[config.mk]
export PLATFORM = asap7
export DESIGN_NAME = pwm_audio_out
export DESIGN_NICKNAME = d
export VERILOG_FILES = /design/src/rtl/audio_pkg.sv /design/src/rtl/tick_gen.sv /design/src/rtl/pwm_audio_out.sv
export SDC_FILE = /design/constraint.sdc
export NUM_CORES = 1
export LEC_CHECK = 0
export BUFFER_PORTS_ARGS = -buffer_cell BUFx3_ASAP7_75t_R
export CAP_MARGIN = 10
export CORE_AREA = 1.2 1.2 7.7 7.9
export CORNER = BC
export DETAILED_ROUTE_END_ITERATION = 6
export DIE_AREA = 0 0 8.9 9.1
export MAX_ROUTING_LAYER = M5
export PLACE_DENSITY_LB_ADDON = 0.1
export SKIP_LAST_GASP = 1
export SLEW_MARGIN = 20
export SYNTH_ARGS = -nofsm -noshare
export SYNTH_HDL_FRONTEND = slang
export SYNTH_SLANG_ARGS = --single-unit
[constraint.sdc]
# times in ps, capacitances in fF
create_clock -name clk -period 194 [get_ports clk]
set_input_delay 19.4 -clock clk [delete_from_list [all_inputs] [get_ports clk]]
set_output_delay 19.4 -clock clk [all_outputs]
set_load 5 [all_outputs]
[src/rtl/audio_pkg.sv]
// ============================================================================
// audio_pkg : shared widths, period limit and state encoding for PWM audio
// Revision  : 1.0 - initial release
// ============================================================================
`default_nettype none

package audio_pkg;

  localparam int SAMPLE_W = 8;
  localparam logic [SAMPLE_W-1:0] PWM_MAX = 8'd254;

  typedef enum logic [1:0] {
    IDLE  = 2'd0,
    RUN   = 2'd1,
    DRAIN = 2'd2
  } state_t;

  // Last count of a period: the 255-tick period runs 0..PWM_MAX.
  function automatic logic is_last(input logic [SAMPLE_W-1:0] cnt);
    return cnt == PWM_MAX;
  endfunction

endpackage

`default_nettype wire

[src/rtl/tick_gen.sv]
// ============================================================================
// tick_gen : prescaler producing a one-cycle tick every DIV clocks while run_i
// Revision : 1.0 - initial release
// ============================================================================
`default_nettype none

module tick_gen
  import audio_pkg::*;
#(
  parameter int DIV = 1
) (
  input  logic clk,
  input  logic rst,
  input  logic run_i,
  output logic tick_o
);

  localparam int PW = (DIV > 1) ? $clog2(DIV) : 1;
  localparam logic [PW-1:0] C_LAST = PW'(DIV - 1);

  logic [PW-1:0] pre_q;
  logic [PW-1:0] pre_d;

  // Held at zero whenever not running so a new run starts phase-aligned.
  always_comb begin
    pre_d = pre_q;
    if (!run_i) begin
      pre_d = '0;
    end else if (pre_q == C_LAST) begin
      pre_d = '0;
    end else begin
      pre_d = pre_q + PW'(1);
    end
  end

  always_ff @(posedge clk) begin
    if (rst) begin
      pre_q <= '0;
    end else begin
      pre_q <= pre_d;
    end
  end

  assign tick_o = run_i && (pre_q == C_LAST);

endmodule

`default_nettype wire

[src/rtl/pwm_audio_out.sv]
// ============================================================================
// pwm_audio_out : 8-bit PWM audio DAC with one-entry sample buffer and underrun
// Revision      : 1.0 - initial release
// ============================================================================
`default_nettype none

module pwm_audio_out
  import audio_pkg::*;
#(
  parameter int                  DIV        = 1,
  parameter logic [SAMPLE_W-1:0] IDLE_LEVEL = 8'h80
) (
  input  logic                clk,
  input  logic                rst,
  input  logic                enable,
  input  logic [SAMPLE_W-1:0] sample_in,
  input  logic                sample_valid,
  output logic                sample_ready,
  input  logic                underrun_clr,
  output logic                pwm_out,
  output logic                period_start,
  output logic                underrun
);

  state_t              state_q,     state_d;
  logic [SAMPLE_W-1:0] cnt_q,       cnt_d;
  logic [SAMPLE_W-1:0] active_q,    active_d;
  logic [SAMPLE_W-1:0] next_q,      next_d;
  logic                next_full_q, next_full_d;
  logic                pwm_q,       pwm_d;
  logic                pstart_q,    pstart_d;
  logic                underrun_q,  underrun_d;

  logic tick;
  logic transfer;
  logic last_tick;
  logic ur_set;

  tick_gen #(
    .DIV (DIV)
  ) u_tick_gen (
    .clk    (clk),
    .rst    (rst),
    .run_i  (state_q != IDLE),
    .tick_o (tick)
  );

  assign sample_ready = !next_full_q && !rst;
  assign transfer     = sample_valid && sample_ready;
  assign last_tick    = tick && is_last(cnt_q);

  always_comb begin
    state_d     = state_q;
    cnt_d       = cnt_q;
    active_d    = active_q;
    next_d      = next_q;
    next_full_d = next_full_q;
    pwm_d       = 1'b0;
    pstart_d    = 1'b0;
    ur_set      = 1'b0;

    if (transfer) begin
      next_d      = sample_in;
      next_full_d = 1'b1;
    end

    case (state_q)
      IDLE: begin
        cnt_d = '0;
        if (enable) begin
          state_d  = RUN;
          pstart_d = 1'b1;
          if (next_full_q) begin
            active_d    = next_q;
            next_full_d = 1'b0;
          end else begin
            active_d = IDLE_LEVEL;
          end
        end
      end

      RUN: begin
        pwm_d = cnt_q < active_q;
        if (tick) begin
          cnt_d = last_tick ? '0 : cnt_q + 8'd1;
        end
        if (!enable) begin
          state_d = last_tick ? IDLE : DRAIN;
        end else if (last_tick) begin
          pstart_d = 1'b1;
          if (next_full_q) begin
            active_d    = next_q;
            next_full_d = 1'b0;
          end else if (transfer) begin
            // Sample arriving exactly on the wrap skips the buffer.
            active_d    = sample_in;
            next_full_d = 1'b0;
          end else begin
            ur_set = 1'b1;
          end
        end
      end

      DRAIN: begin
        pwm_d = cnt_q < active_q;
        if (tick) begin
          cnt_d = last_tick ? '0 : cnt_q + 8'd1;
        end
        if (last_tick) begin
          state_d = IDLE;
        end
      end

      default: begin
        state_d = IDLE;
        cnt_d   = '0;
      end
    endcase

    if (ur_set) begin
      underrun_d = 1'b1;
    end else if (underrun_clr) begin
      underrun_d = 1'b0;
    end else begin
      underrun_d = underrun_q;
    end
  end

  always_ff @(posedge clk) begin
    if (rst) begin
      state_q     <= IDLE;
      cnt_q       <= '0;
      active_q    <= IDLE_LEVEL;
      next_q      <= '0;
      next_full_q <= 1'b0;
      pwm_q       <= 1'b0;
      pstart_q    <= 1'b0;
      underrun_q  <= 1'b0;
    end else begin
      state_q     <= state_d;
      cnt_q       <= cnt_d;
      active_q    <= active_d;
      next_q      <= next_d;
      next_full_q <= next_full_d;
      pwm_q       <= pwm_d;
      pstart_q    <= pstart_d;
      underrun_q  <= underrun_d;
    end
  end

  assign pwm_out      = pwm_q;
  assign period_start = pstart_q;
  assign underrun     = underrun_q;

endmodule

`default_nettype wire

==> Yosys cells after proc, flatten, opt, wreduce, memory -nomap -nowiden <==
Cells that the tools add are included.
{ "op_classes": {"eq_ne": 9, "reduce_logical": 15, "muxes": 32, "bitwise": 3, "magnitude_cmp": 1, "addsub": 2} }
{ "op_table": {"columns": ["op", "n"], "rows": [
  ["2-to-1 mux 8 bit", 7],
  ["2-to-1 mux 1 bit", 17],
  ["case mux 8 bit (2 select lines)", 1],
  ["inequality test 2 bit (second input constant)", 5],
  ["adder 8 x 1 -> 8 bit (second input constant)", 1],
  ["equality test 8 bit (second input constant)", 1],
  ["< comparator 8 bit", 1],
  ["2-to-1 mux 2 bit", 4],
  ["case mux 2 bit (3 select lines)", 1],
  ["nonzero test 2 bit", 3],
  ["AND reduction 5 bit", 1],
  ["logical AND 1 bit", 4],
  ["case mux 1 bit (2 select lines)", 2],
  ["OR reduction 2 bit", 2],
  ["inequality test 3 bit (second input constant)", 1],
  ["inverter 1 bit", 3],
  ["AND reduction 3 bit", 1],
  ["OR reduction 3 bit", 1],
  ["equality test 2 x 1 -> 1 bit (second input constant)", 1],
  ["equality test 2 bit (second input constant)", 1],
  ["logical NOT 1 bit", 2],
  ["logical NOT 2 bit", 1],
  ["adder 1 bit (second input constant)", 1]
]} }
{ "totals": {"regBits": 31, "inputBits": 13, "out_inout_bits": 4} }

==> Longest topological paths before layout <==
Gate-level depths: netlist (run 1).
{ "logic_depth": {"word_depth": 9, "mapped_depth": 7} }

==> By module <==
A second synthesis (run 1) with hierarchy kept.
{ "hier_totals": {"hier_cells": 180, "area_unflattened_um2": 23.109} }
{ "modules_own_cells": {"columns": ["module", "n_inst", "area_per_inst_um2", "cells_per_inst", "seq_area_each_um2"], "rows": [
  ["pwm_audio_out", 1, 22.628, 177, 8.748],
  ["tick_gen", 1, 0.481, 3, 0.292]
]} }

==> Least setup slack after synthesis (run 1) <==
OpenSTA, ideal clock, no wires.
{ "synth_path": {"path_kind": "flip-flop to flip-flop", "startpoint": "register cnt_q[2]", "endpoint": "register underrun_q, in the netlist underrun", "setup_time_ps": 14.2, "arrival_ps": 169.0, "stages_incl_launch_ff": 6, "slack_ps": 10.8, "synth_period_minus_slack_ps": 183.2, "path_cell_list": "DFFHQNx1 > OR4x1 > OR4x1 > OR2x6 > OR4x1 > AOI21x1"} }
{ "synth_between": {"elab_chain_cells": 6, "elab_cells_between_ends": 7, "classes_between": "eq/ne: 1; mux: 4; reduce/logical: 2"} }
{ "synth_lines": {"columns": ["element", "line_no", "source"], "rows": [
  ["start: declaration", "pwm_audio_out.sv:26", "logic [SAMPLE_W-1:0] cnt_q, cnt_d;"],
  ["start signal: assignment", "pwm_audio_out.sv:141", "cnt_q <= cnt_d;"],
  ["equality test 8 bit (*)", "audio_pkg.sv:20", "return cnt == PWM_MAX;"],
  ["logical AND 1 bit (*)", "pwm_audio_out.sv:50", "assign last_tick = tick && is_last(cnt_q);"],
  ["2-to-1 mux 1 bit (*)", "pwm_audio_out.sv:89", "end else if (last_tick) begin"],
  ["2-to-1 mux 1 bit (*)", "pwm_audio_out.sv:87", "if (!enable) begin"],
  ["2-to-1 mux 1 bit (*)", "pwm_audio_out.sv:67", "case (state_q)"],
  ["2-to-1 mux 1 bit / nonzero test 2 bit (equally long branches)", null, null],
  ["end signal: assignment", "pwm_audio_out.sv:147", "underrun_q <= underrun_d;"],
  ["end: declaration", "pwm_audio_out.sv:32", "logic underrun_q, underrun_d;"]
]} }
Every way passes the cells marked *; elsewhere a longest branch is shown, timed or not.
A chain may end at the register's enable or synchronous reset.

==> Worst setup path after layout (run 1) <==
{ "layout_path": {"startpoint": "register state_q[0]", "endpoint": "register cnt_q[7]"} }
{ "layout_between": {"elab_chain_cells": 4, "elab_cells_between_ends": 9, "classes_between": "eq/ne: 2; mux: 1; bitwise: 1; reduce/logical: 5"} }
{ "layout_lines": {"columns": ["element", "line_no", "source"], "rows": [
  ["start: declaration", "pwm_audio_out.sv:25", "state_t state_q, state_d;"],
  ["start signal: assignment", "pwm_audio_out.sv:140", "state_q <= state_d;"],
  ["equality test 2 bit (tied with other cells)", "pwm_audio_out.sv:67", null],
  ["OR reduction 2 bit (no line) / logical AND 1 bit (equally long branches)", null, null],
  ["inverter 1 bit (no line) / logical AND 1 bit (equally long branches)", null, null],
  ["OR reduction 2 bit (no line) / 2-to-1 mux 8 bit (equally long branches)", null, null]
]} }
Several ways; a longest one is shown, not always the timed one.

==> impl_metrics.json, run 1 <==
{
  "min_to": "next_full_q",
  "area_delta_synth_final_pct": 21.0,
  "fin_skew_ps": 3.25,
  "slew_violations": 0,
  "ys_ff_latch": 31,
  "dieArea_um2": 81.0,
  "slew-limit-headroom": 0.883,
  "cp_cell_sequence": "AND2x4, OR4x1, OR3x2, XOR2x2, AND2x2",
  "stdcell_count": 263,
  "p_leak_nw": 17.5,
  "cts_resized": 0,
  "grt_pass1_vias": 1617,
  "timing.fmax_mhz": 5320,
  "setup_viol": 0,
  "r2r_setup_slack_ps": 6,
  "cts_buffers": 5,
  "vias": 1686,
  "tightest_slew_ps": 37.3,
  "drive_above_1_share": 0.414,
  "reg2reg_depth": 5,
  "synth_area_um2": 23.2,
  "period_needed_ps": 188,
  "die_x_um": 8.90,
  "synth_nets": 187,
  "worst-setup-path-type": "flop to flop",
  "slowest_stage": "DFFHQNx1",
  "reg2reg_to": "cnt_q[7]",
  "port_buffers": 16,
  "max-clock-path-buffers": 2,
  "fp-row-count": 24,
  "yosys_warnings": 1,
  "worst_setup_path_start_kind": "flop",
  "path_clk_slew_ps": 23,
  "drtIter0Drc": 24,
  "rsz0062_at_grt": "false",
  "ant_nets": 0,
  "via_per_inst": 6.41,
  "status": "completed",
  "io_pins": 17,
  "totalPowerFinal_uw": 532,
  "dp_hpwl_um": 315,
  "cap_viol_max_count": 0,
  "coreArea_um2": 41.6,
  "clock_latency_ps": 38,
  "synth_cell_types": 36,
  "crit_family": "simple AND/OR/NAND/NOR gates",
  "final_common_cell": "BUFx3",
  "die_h_um": 9.10,
  "antenna_cells": 0,
  "grt_max_degree": 19,
  "hold_class": "input port to flop",
  "dp.cells": 245,
  "seq_area_frac_synth": 0.389,
  "crit_buf_inv": 0,
  "grt-ovfl-total": 0,
  "postCtsSetupBuffers": 0,
  "r2r_start": "state_q[0]",
  "netlist_instances": 174,
  "remaining_drc_errors": 0,
  "routedWlPerCell_um": 1.59,
  "gp_congestion": 0.539,
  "cts_tree": "done",
  "timing.final.crit_share": 0.970,
  "p_per_area_mw_per_mm2": 18900,
  "fin_nets": 227,
  "htreeDepth": 2,
  "drt_pass1_iterations": 2,
  "grt_pass1_wl_um": 686,
  "cp.required_ps": 224,
  "ir_drop_v": 0.00421,
  "endpoint_kind": "flop",
  "hold_violations": 0,
  "fin_setup_tns_ps": 0,
  "avgSynthCellArea_um2": 0.133,
  "arrival_ps": 218,
  "wl_um": 418,
  "worstPathMaxFanout": 7,
  "hold_depth": 3,
  "cp-startpoint": "state_q[0]",
  "clockRootBuffer": "BUFx2",
  "max_stage_delay_ps": 48,
  "clock-sinks": 31,
  "start_util": 0.557,
  "worstHoldStart": "rst",
  "final_cell_mix": "BUFx3 (32), DFFHQNx1 (31), INVx1 (24)",
  "grt_usage": 0.0871
}
## cell families (layout without fill, tap and decap cells)
group,count (synthesis),count (layout),share of synthesized area
other cells,1,1,0.00188
simple gates,60,60,0.247
xor+xnor,4,4,0.0276
flops,31,31,0.389
fa+ha+maj,1,1,0.00565
buf+inv,34,75,0.0817
compound gates,43,43,0.247
## worst max-delay path by stage
stage	end	slack [ps]	depth (start not counted)
6_report	cnt_q[7]	6	5
5_1_grt	cnt_q[7]	2	5
4_1_cts	cnt_q[7]	8	5
3_5_place_dp	cnt_q[7]	6	5
3_3_place_gp	cnt_q[7]	9	5
2_1_floorplan	underrun	11	5
## registers in the layout (all words and copies together), names as in the netlist
name	cells
u_tick_gen.pre_q	1
underrun	1
active_q	8
pwm_out	1
state_q	2
next_q	8
cnt_q	8
period_start	1
next_full_q	1
## stage by stage
step                hold slack, ps   util  area [um2]  worst slack, ps
finish                        2.35  0.675        28.1             5.91
global route                  1.91  0.675        28.1             1.95
CTS                         0.0231  0.668        27.8             7.54
detailed placement            39.0  0.639        26.6             6.37
global placement              38.7  0.639        26.6             8.73
floorplan                     23.9      -        23.2             10.8
## tightest hold or removal path, delay by kind of cell
| kind | cells | cell delay [ps] |
|---|---|---|
| buffers and inverters | 2 | 20 |
| AND/OR/NAND/NOR | 1 | 14 |
## power by group
part | switching [mW] | internal [mW] | total [mW]
sequential | 0.0107 | 0.256 | 0.266
combinational | 0.0472 | 0.0525 | 0.0997
clock | 0.0837 | 0.0823 | 0.166
total | 0.142 | 0.390 | 0.532
## metal layers
metal / share of wire / vias up / wire length (um) / track usage
M7: 0 / - / 0 / -
M6: 0 / 0 / 0 / -
M5: 0.041 / 0 / 17 / 0.0230
M4: 0.041 / 19 / 17 / 0.0270
M3: 0.51 / 49 / 212 / 0.143
M2: 0.41 / 923 / 171 / 0.131
M1: - / 695 / - / -
## synth_stat cells
| cell | number | area, um2 |
|---|---|---|
| XNOR2x2 | 3 | 0.481 |
| BUFx6f | 1 | 0.146 |
| DFFHQNx1 | 31 | 9.04 |
| NAND2x1 | 18 | 1.57 |
| NOR2x1 | 2 | 0.175 |
| BUFx2 | 6 | 0.437 |
| AND4x1 | 8 | 0.816 |
| AO22x1 | 1 | 0.131 |
| AND2x2 | 3 | 0.262 |
| OR2x6 | 1 | 0.175 |
| AOI221x1 | 7 | 1.43 |
| OA222x2 | 1 | 0.175 |
| AOI22x1 | 2 | 0.292 |
| OA211x2 | 17 | 1.98 |
| AOI211x1 | 1 | 0.175 |
| OR5x1 | 1 | 0.117 |
| OA22x2 | 1 | 0.146 |
| AND2x4 | 2 | 0.292 |
| BUFx3 | 1 | 0.0875 |
| OR3x1 | 4 | 0.350 |
| XOR2x2 | 1 | 0.160 |
| BUFx4f | 1 | 0.117 |
| AO21x1 | 4 | 0.350 |
| OR4x1 | 6 | 0.612 |
| OR2x2 | 4 | 0.350 |
| AOI21x1 | 3 | 0.350 |
| TIELOx1 | 1 | 0.0437 |
| INVx2 | 1 | 0.0583 |
| OR3x2 | 1 | 0.102 |
| AO221x1 | 1 | 0.146 |
| MAJx2 | 1 | 0.131 |
| OAI21x1 | 3 | 0.350 |
| OR2x4 | 1 | 0.117 |
| AND3x1 | 9 | 0.787 |
| OA21x2 | 2 | 0.204 |
| INVx1 | 24 | 1.05 |
## final cells by class
| class | count | area, um2 |
|---|---|---|
| fillers | 226 | 13.5 |
| well taps | 48 | 1.40 |
| inverters | 25 | 1.11 |
| flip-flops and latches | 31 | 9.04 |
| repair buffers | 42 | 3.53 |
| clock buffers | 8 | 0.744 |
| tie cells | 1 | 0.0437 |
| multi-input cells | 108 | 12.2 |
## timing repair
| item | in CTS | in global routing |
|---|---|---|
| hold buffers | 6 | 4 |
| endpoints found under the hold margin | 6 | 4 |
| endpoints found under the setup margin | 0 | 0 |
No activity file was read; power rests on OpenSTA's default activity.
==> inputs of run 2 (changes only) <==
Settings changed: PLACE_DENSITY from default to 0.77, PLACE_DENSITY_LB_ADDON 0.1 to default.
==> run 2 against run 1 <==
Against the previous run: critical path depth did not move; utilization down 0.56 points; combinational power about the same; highest routed layer unchanged.
==> impl_metrics.json, run 2 (same netlist as run 1, synthesis figures left out) <==
{
  "status": "completed",
  "grt-ovfl-total": 0,
  "ant_nets": 0,
  "port_buffers": 16,
  "timing.fmax_mhz": 5560,
  "reg_top3": "active_q: 8 flops, cnt_q: 8 flops, next_q: 8 flops",
  "cap_viol_max_count": 0,
  "fin_nets": 227,
  "cts_resized": 0,
  "period_needed_ps": 180,
  "hold_class": "input port to flop",
  "multi_input_area_um2": 12.2,
  "grt_usage": 0.0864,
  "worstPathMaxFanout": 6,
  "crit_path_frequent_cell": "OR4x1",
  "fin_setup_tns_ps": 0,
  "clockRootBuffer": "BUFx2",
  "gp_congestion": 0.541,
  "grt_max_degree": 19,
  "fp-row-count": 24,
  "cts_tree": "done",
  "clock-sinks": 31,
  "regArea_um2": 9.04,
  "clockPowerShare": 0.257,
  "dr_wl_m4_um": 28,
  "grt_pass1_vias": 1589,
  "area_delta_synth_final_pct": 20.0,
  "clock_latency_ps": 37,
  "p_per_area_mw_per_mm2": 17600,
  "fillers": 218,
  "internal-power_uw": 352,
  "postCtsSetupBuffers": 0,
  "htreeDepth": 2,
  "timing.final.crit_share": 0.926,
  "rsz0062_at_grt": "false",
  "worst_setup_path_start_kind": "flop",
  "worst-setup-path-type": "flop to flop",
  "final_cell_mix": "BUFx3 (32), DFFHQNx1 (31), INVx1 (24)",
  "dieArea_um2": 81.0,
  "dp_hpwl_um": 312,
  "cts_buffers": 5,
  "hold_violations": 0,
  "final_common_cell": "BUFx3",
  "die_h_um": 9.10,
  "hold_ws_ps": 2.70,
  "routedWlPerCell_um": 1.53,
  "drtIter0Drc": 15,
  "grt_pass1_wl_um": 680,
  "drive_above_1_share": 0.411,
  "p_sw_frac": 0.284,
  "coreArea_um2": 41.6,
  "wl_m3_um": 203,
  "slew_violations": 0,
  "totalPowerFinal_uw": 492,
  "max_stage_delay_ps": 41,
  "antenna_cells": 0,
  "die_x_um": 8.90,
  "endpoint_kind": "flop",
  "cp.required_ps": 222,
  "slowest_stage": "DFFHQNx1",
  "setup_viol": 0,
  "slew-limit-headroom": 0.842,
  "remaining_drc_errors": 0,
  "arrival_ps": 207,
  "pwr-share-comb": 0.203,
  "top_layer_used": "M5",
  "p_leak_nw": 17.3,
  "power.share.sequential": 0.541,
  "wl_um": 400,
  "power_switching_uw": 140,
  "max-clock-path-buffers": 2,
  "io_pins": 17,
  "fin_skew_ps": 3.51,
  "cp_cell_sequence": "OR4x1, OR4x1, OR2x6, OR4x1, AOI21x1",
  "tightest_slew_ps": 50.7,
  "via_per_inst": 6.40,
  "start_util": 0.557,
  "cts-hold-fix-buffers": 2,
  "vias": 1677,
  "ir_drop_v": 0.00367,
  "m2_length_um": 154,
  "drt_pass1_iterations": 3,
  "path_clk_slew_ps": 22
}
==> run 2: cell types whose count changed in the layout (fill, tap and decap cells not counted) <==
cell    change
BUFx12      -1
BUFx2       -1
INVx3       +1
==> run 2: per-layer routing <==
metal,vias up,GRT usage
M7,-,-
M6,0,-
M5,0,0.0236
M4,15,0.0240
M3,72,0.138
M2,896,0.136
M1,694,-
==> run 2: path summary, 6_finish.rpt <==
kind          startpoint     endpoint  slack [ps]  cells past startpoint
max reg2reg     cnt_q[5]     underrun          14                      5
min                  rst  next_full_q           3                      3
min reg2reg  active_q[0]  active_q[0]          43                      1
max             cnt_q[5]     underrun          14                      5
==> run 2: critical path: cells and delay by family (launching register included) <==
family | cells | cell delay, ps
DFF | 1 | 41
and+or+nand+nor | 4 | 120
AOI/OAI and AO/OA | 1 | 9
==> run 2: area by class of cell <==
type,count,area share
Sequential cell,31,0.324
Clock inverter,1,0.00262
Tie cell,1,0.00157
Clock buffer,6,0.0157
Inverter,25,0.0398
Tap cell,48,0.0502
Multi-Input combinational cell,108,0.439
Timing Repair Buffer,42,0.127
==> run 2: metrics by stage <==
step                cells   util  cell area (um2)  setup WS [ps]
finish                262  0.669             27.9           14.3
global route          262  0.669             27.9           8.78
CTS                   254  0.655             27.3           14.1
detailed placement    245  0.639             26.6           14.7
global placement      245  0.639             26.6           15.9
floorplan             174      -             23.2           10.8
==> run 2: power by group through the flow <==
stage / clock network [mW] / registers, mW / logic, mW
final: 0.126 / 0.266 / 0.0997
after global routing: 0.135 / 0.267 / 0.104
after CTS: 0.126 / 0.266 / 0.0961
after detailed placement: 0 / 0.275 / 0.0948
after global placement: 0 / 0.275 / 0.0936
after floorplan: 0 / 0.274 / 0.0765
==> inputs of run 3 (changes only) <==
Settings changed: ABC_CLOCK_PERIOD_IN_PS from default to 150, CORE_AREA 1.2 1.2 7.7 7.9 to 1.2 1.2 8 8.2, DIE_AREA 0 0 8.9 9.1 to 0 0 9.2 9.4, PLACE_DENSITY 0.77 to 0.75.
Clock period 194 ps to 150 ps, I/O delays scaled along.
==> run 3 against run 2 <==
Against the previous run: the flow now finishes with violations (setup timing); cell count up 10%; sequential cell count unchanged; die area up 6.8%; register-to-register slack worse by 41 ps; non-clock buffer count up 24; sequential share of layout area down 3.0 points; hold slack better by 1.5 ps; utilization up 0.45 points; clock skew down 0.57 ps; via count up 9.9%; largest power group unchanged.
==> impl_metrics.json, run 3 (same netlist as run 1, synthesis figures left out) <==
{
  "setup_viol": 20,
  "arrival_ps": 204,
  "timing.fmax_mhz": 5660,
  "gp_congestion": 0.531,
  "timing.final.crit_share": 1.18,
  "reg_top3": "active_q: 8 flops, cnt_q: 8 flops, next_q: 8 flops",
  "max-clock-path-buffers": 2,
  "grt-ovfl-total": 0,
  "status": "finished with violations",
  "clock_latency_ps": 37,
  "final_area_um2": 30.7,
  "antenna_cells": 0,
  "p_per_area_mw_per_mm2": 22400,
  "port_buffers": 16,
  "worst_setup_path_start_kind": "flop",
  "ir_drop_v": 0.00481,
  "worst_slack_ps": -26.8,
  "die_h_um": 9.40,
  "start_util": 0.509,
  "tightest_slew_ps": 33.0,
  "cts_buffers": 5,
  "area_delta_synth_final_pct": 32.2,
  "m2_length_um": 159,
  "drtIter0Drc": 24,
  "cp.required_ps": 178,
  "top_layer_used": "M5",
  "via_per_inst": 6.38,
  "cap_viol_max_count": 0,
  "path_clk_slew_ps": 22,
  "hold_violations": 0,
  "clock-sinks": 31,
  "grt_pass1_vias": 1815,
  "fin_nets": 251,
  "io_pins": 17,
  "slew-limit-headroom": 0.897,
  "rsz0062_at_grt": "true",
  "fin_setup_tns_ps": -415,
  "violations": "setup timing",
  "dr_wl_m4_um": 34,
  "hold_class": "input port to flop",
  "grt_pass1_wl_um": 784,
  "wl_um": 463,
  "routedWlPerCell_um": 1.60,
  "grt_usage": 0.0909,
  "dieArea_um2": 86.5,
  "grt_max_degree": 17,
  "wl_m3_um": 259,
  "final_cell_mix": "BUFx3 (48), DFFHQNx1 (31), INVx1 (22)",
  "ant_nets": 0,
  "die_x_um": 9.20,
  "final_common_cell": "BUFx3",
  "clockRootBuffer": "BUFx2",
  "dp_hpwl_um": 343,
  "p_leak_nw": 20.8,
  "htreeDepth": 2,
  "worst-setup-path-type": "flop to flop",
  "fin_skew_ps": 2.94,
  "drive_above_1_share": 0.490,
  "endpoint_kind": "flop",
  "coreArea_um2": 45.6,
  "dpl-instance-area_um2": 28.2,
  "vias": 1843,
  "drt_pass1_iterations": 2,
  "remaining_drc_errors": 0,
  "cts_tree": "done",
  "fp-row-count": 25,
  "slew_violations": 0,
  "hold_ws_ps": 4.19,
  "period_needed_ps": 177,
  "worstPathMaxFanout": 6
}
==> run 3: cell types whose count changed in the layout (fill, tap and decap cells not counted), moves of 2 or more <==
| cell | delta |
|---|---|
| AND2x4 | +2 |
| AND2x2 | -2 |
| BUFx3 | +16 |
| BUFx6f | +6 |
| BUFx4f | +2 |
| INVx1 | -2 |
| BUFx2 | +2 |
==> run 3: layer usage <==
| metal | up-vias | global-route usage |
|---|---|---|
| M2 | 995 | 0.129 |
| M1 | 743 | - |
| M7 | - | - |
| M6 | 0 | - |
| M3 | 93 | 0.161 |
| M4 | 12 | 0.0273 |
| M5 | 0 | 0.0187 |
==> run 3: worst max-delay path, stage by stage (launching register included) <==
cell and delay, ps:
DFFHQNx1 40, OR4x1 36, OR4x1 33, OR2x6 22
OR4x1 26, AOI21x1 9
==> run 3: cell type report <==
| type | count | area, um2 |
|---|---|---|
| inverters | 25 | 1.15 |
| fillers | 205 | 14.9 |
| well taps | 50 | 1.46 |
| multi-input cells | 108 | 12.4 |
| tie cells | 1 | 0.0437 |
| flip-flops and latches | 31 | 9.04 |
| repair buffers | 66 | 5.95 |
| clock buffers | 8 | 0.671 |
==> run 3: where the power goes <==
part	internal (mW)	switching [mW]	leakage (nW)
Combinational	0.0843	0.0682	15.3
Clock	0.0851	0.106	0.435
Sequential	0.331	0.0126	4.99
==> run 3: what timing repair did <==
| action | in CTS | in global routing |
|---|---|---|
| setup buffers | 6 | 4 |
| pin swaps | 12 | 4 |
| endpoints found under the hold margin | 11 | 0 |
| endpoints found under the setup margin | 22 | 22 |
| hold buffers | 11 | 0 |
| gates resized for setup | 7 | 6 |
| cloned | 1 | 0 |
==> run 3: final timing paths <==
path | from | to | slack (ps) | cells after the start
worst max-delay path | cnt_q[4] | underrun | -27 | 5
worst min-delay path | underrun_clr | underrun | 4 | 4
worst max register to register | cnt_q[4] | underrun | -27 | 5
worst min register to register | active_q[0] | active_q[0] | 43 | 1
==> run 3: through the flow <==
stage                     total power, mW  setup WS (ps)   util  cells
final                               0.687          -26.8  0.674    289
after global routing                0.705          -33.0  0.674    289
after CTS                           0.685          -25.5  0.668    288
after detailed placement            0.494          -29.2  0.618    262
after global placement              0.490          -26.9  0.618    262
after floorplan                     0.454          -32.4      -    174
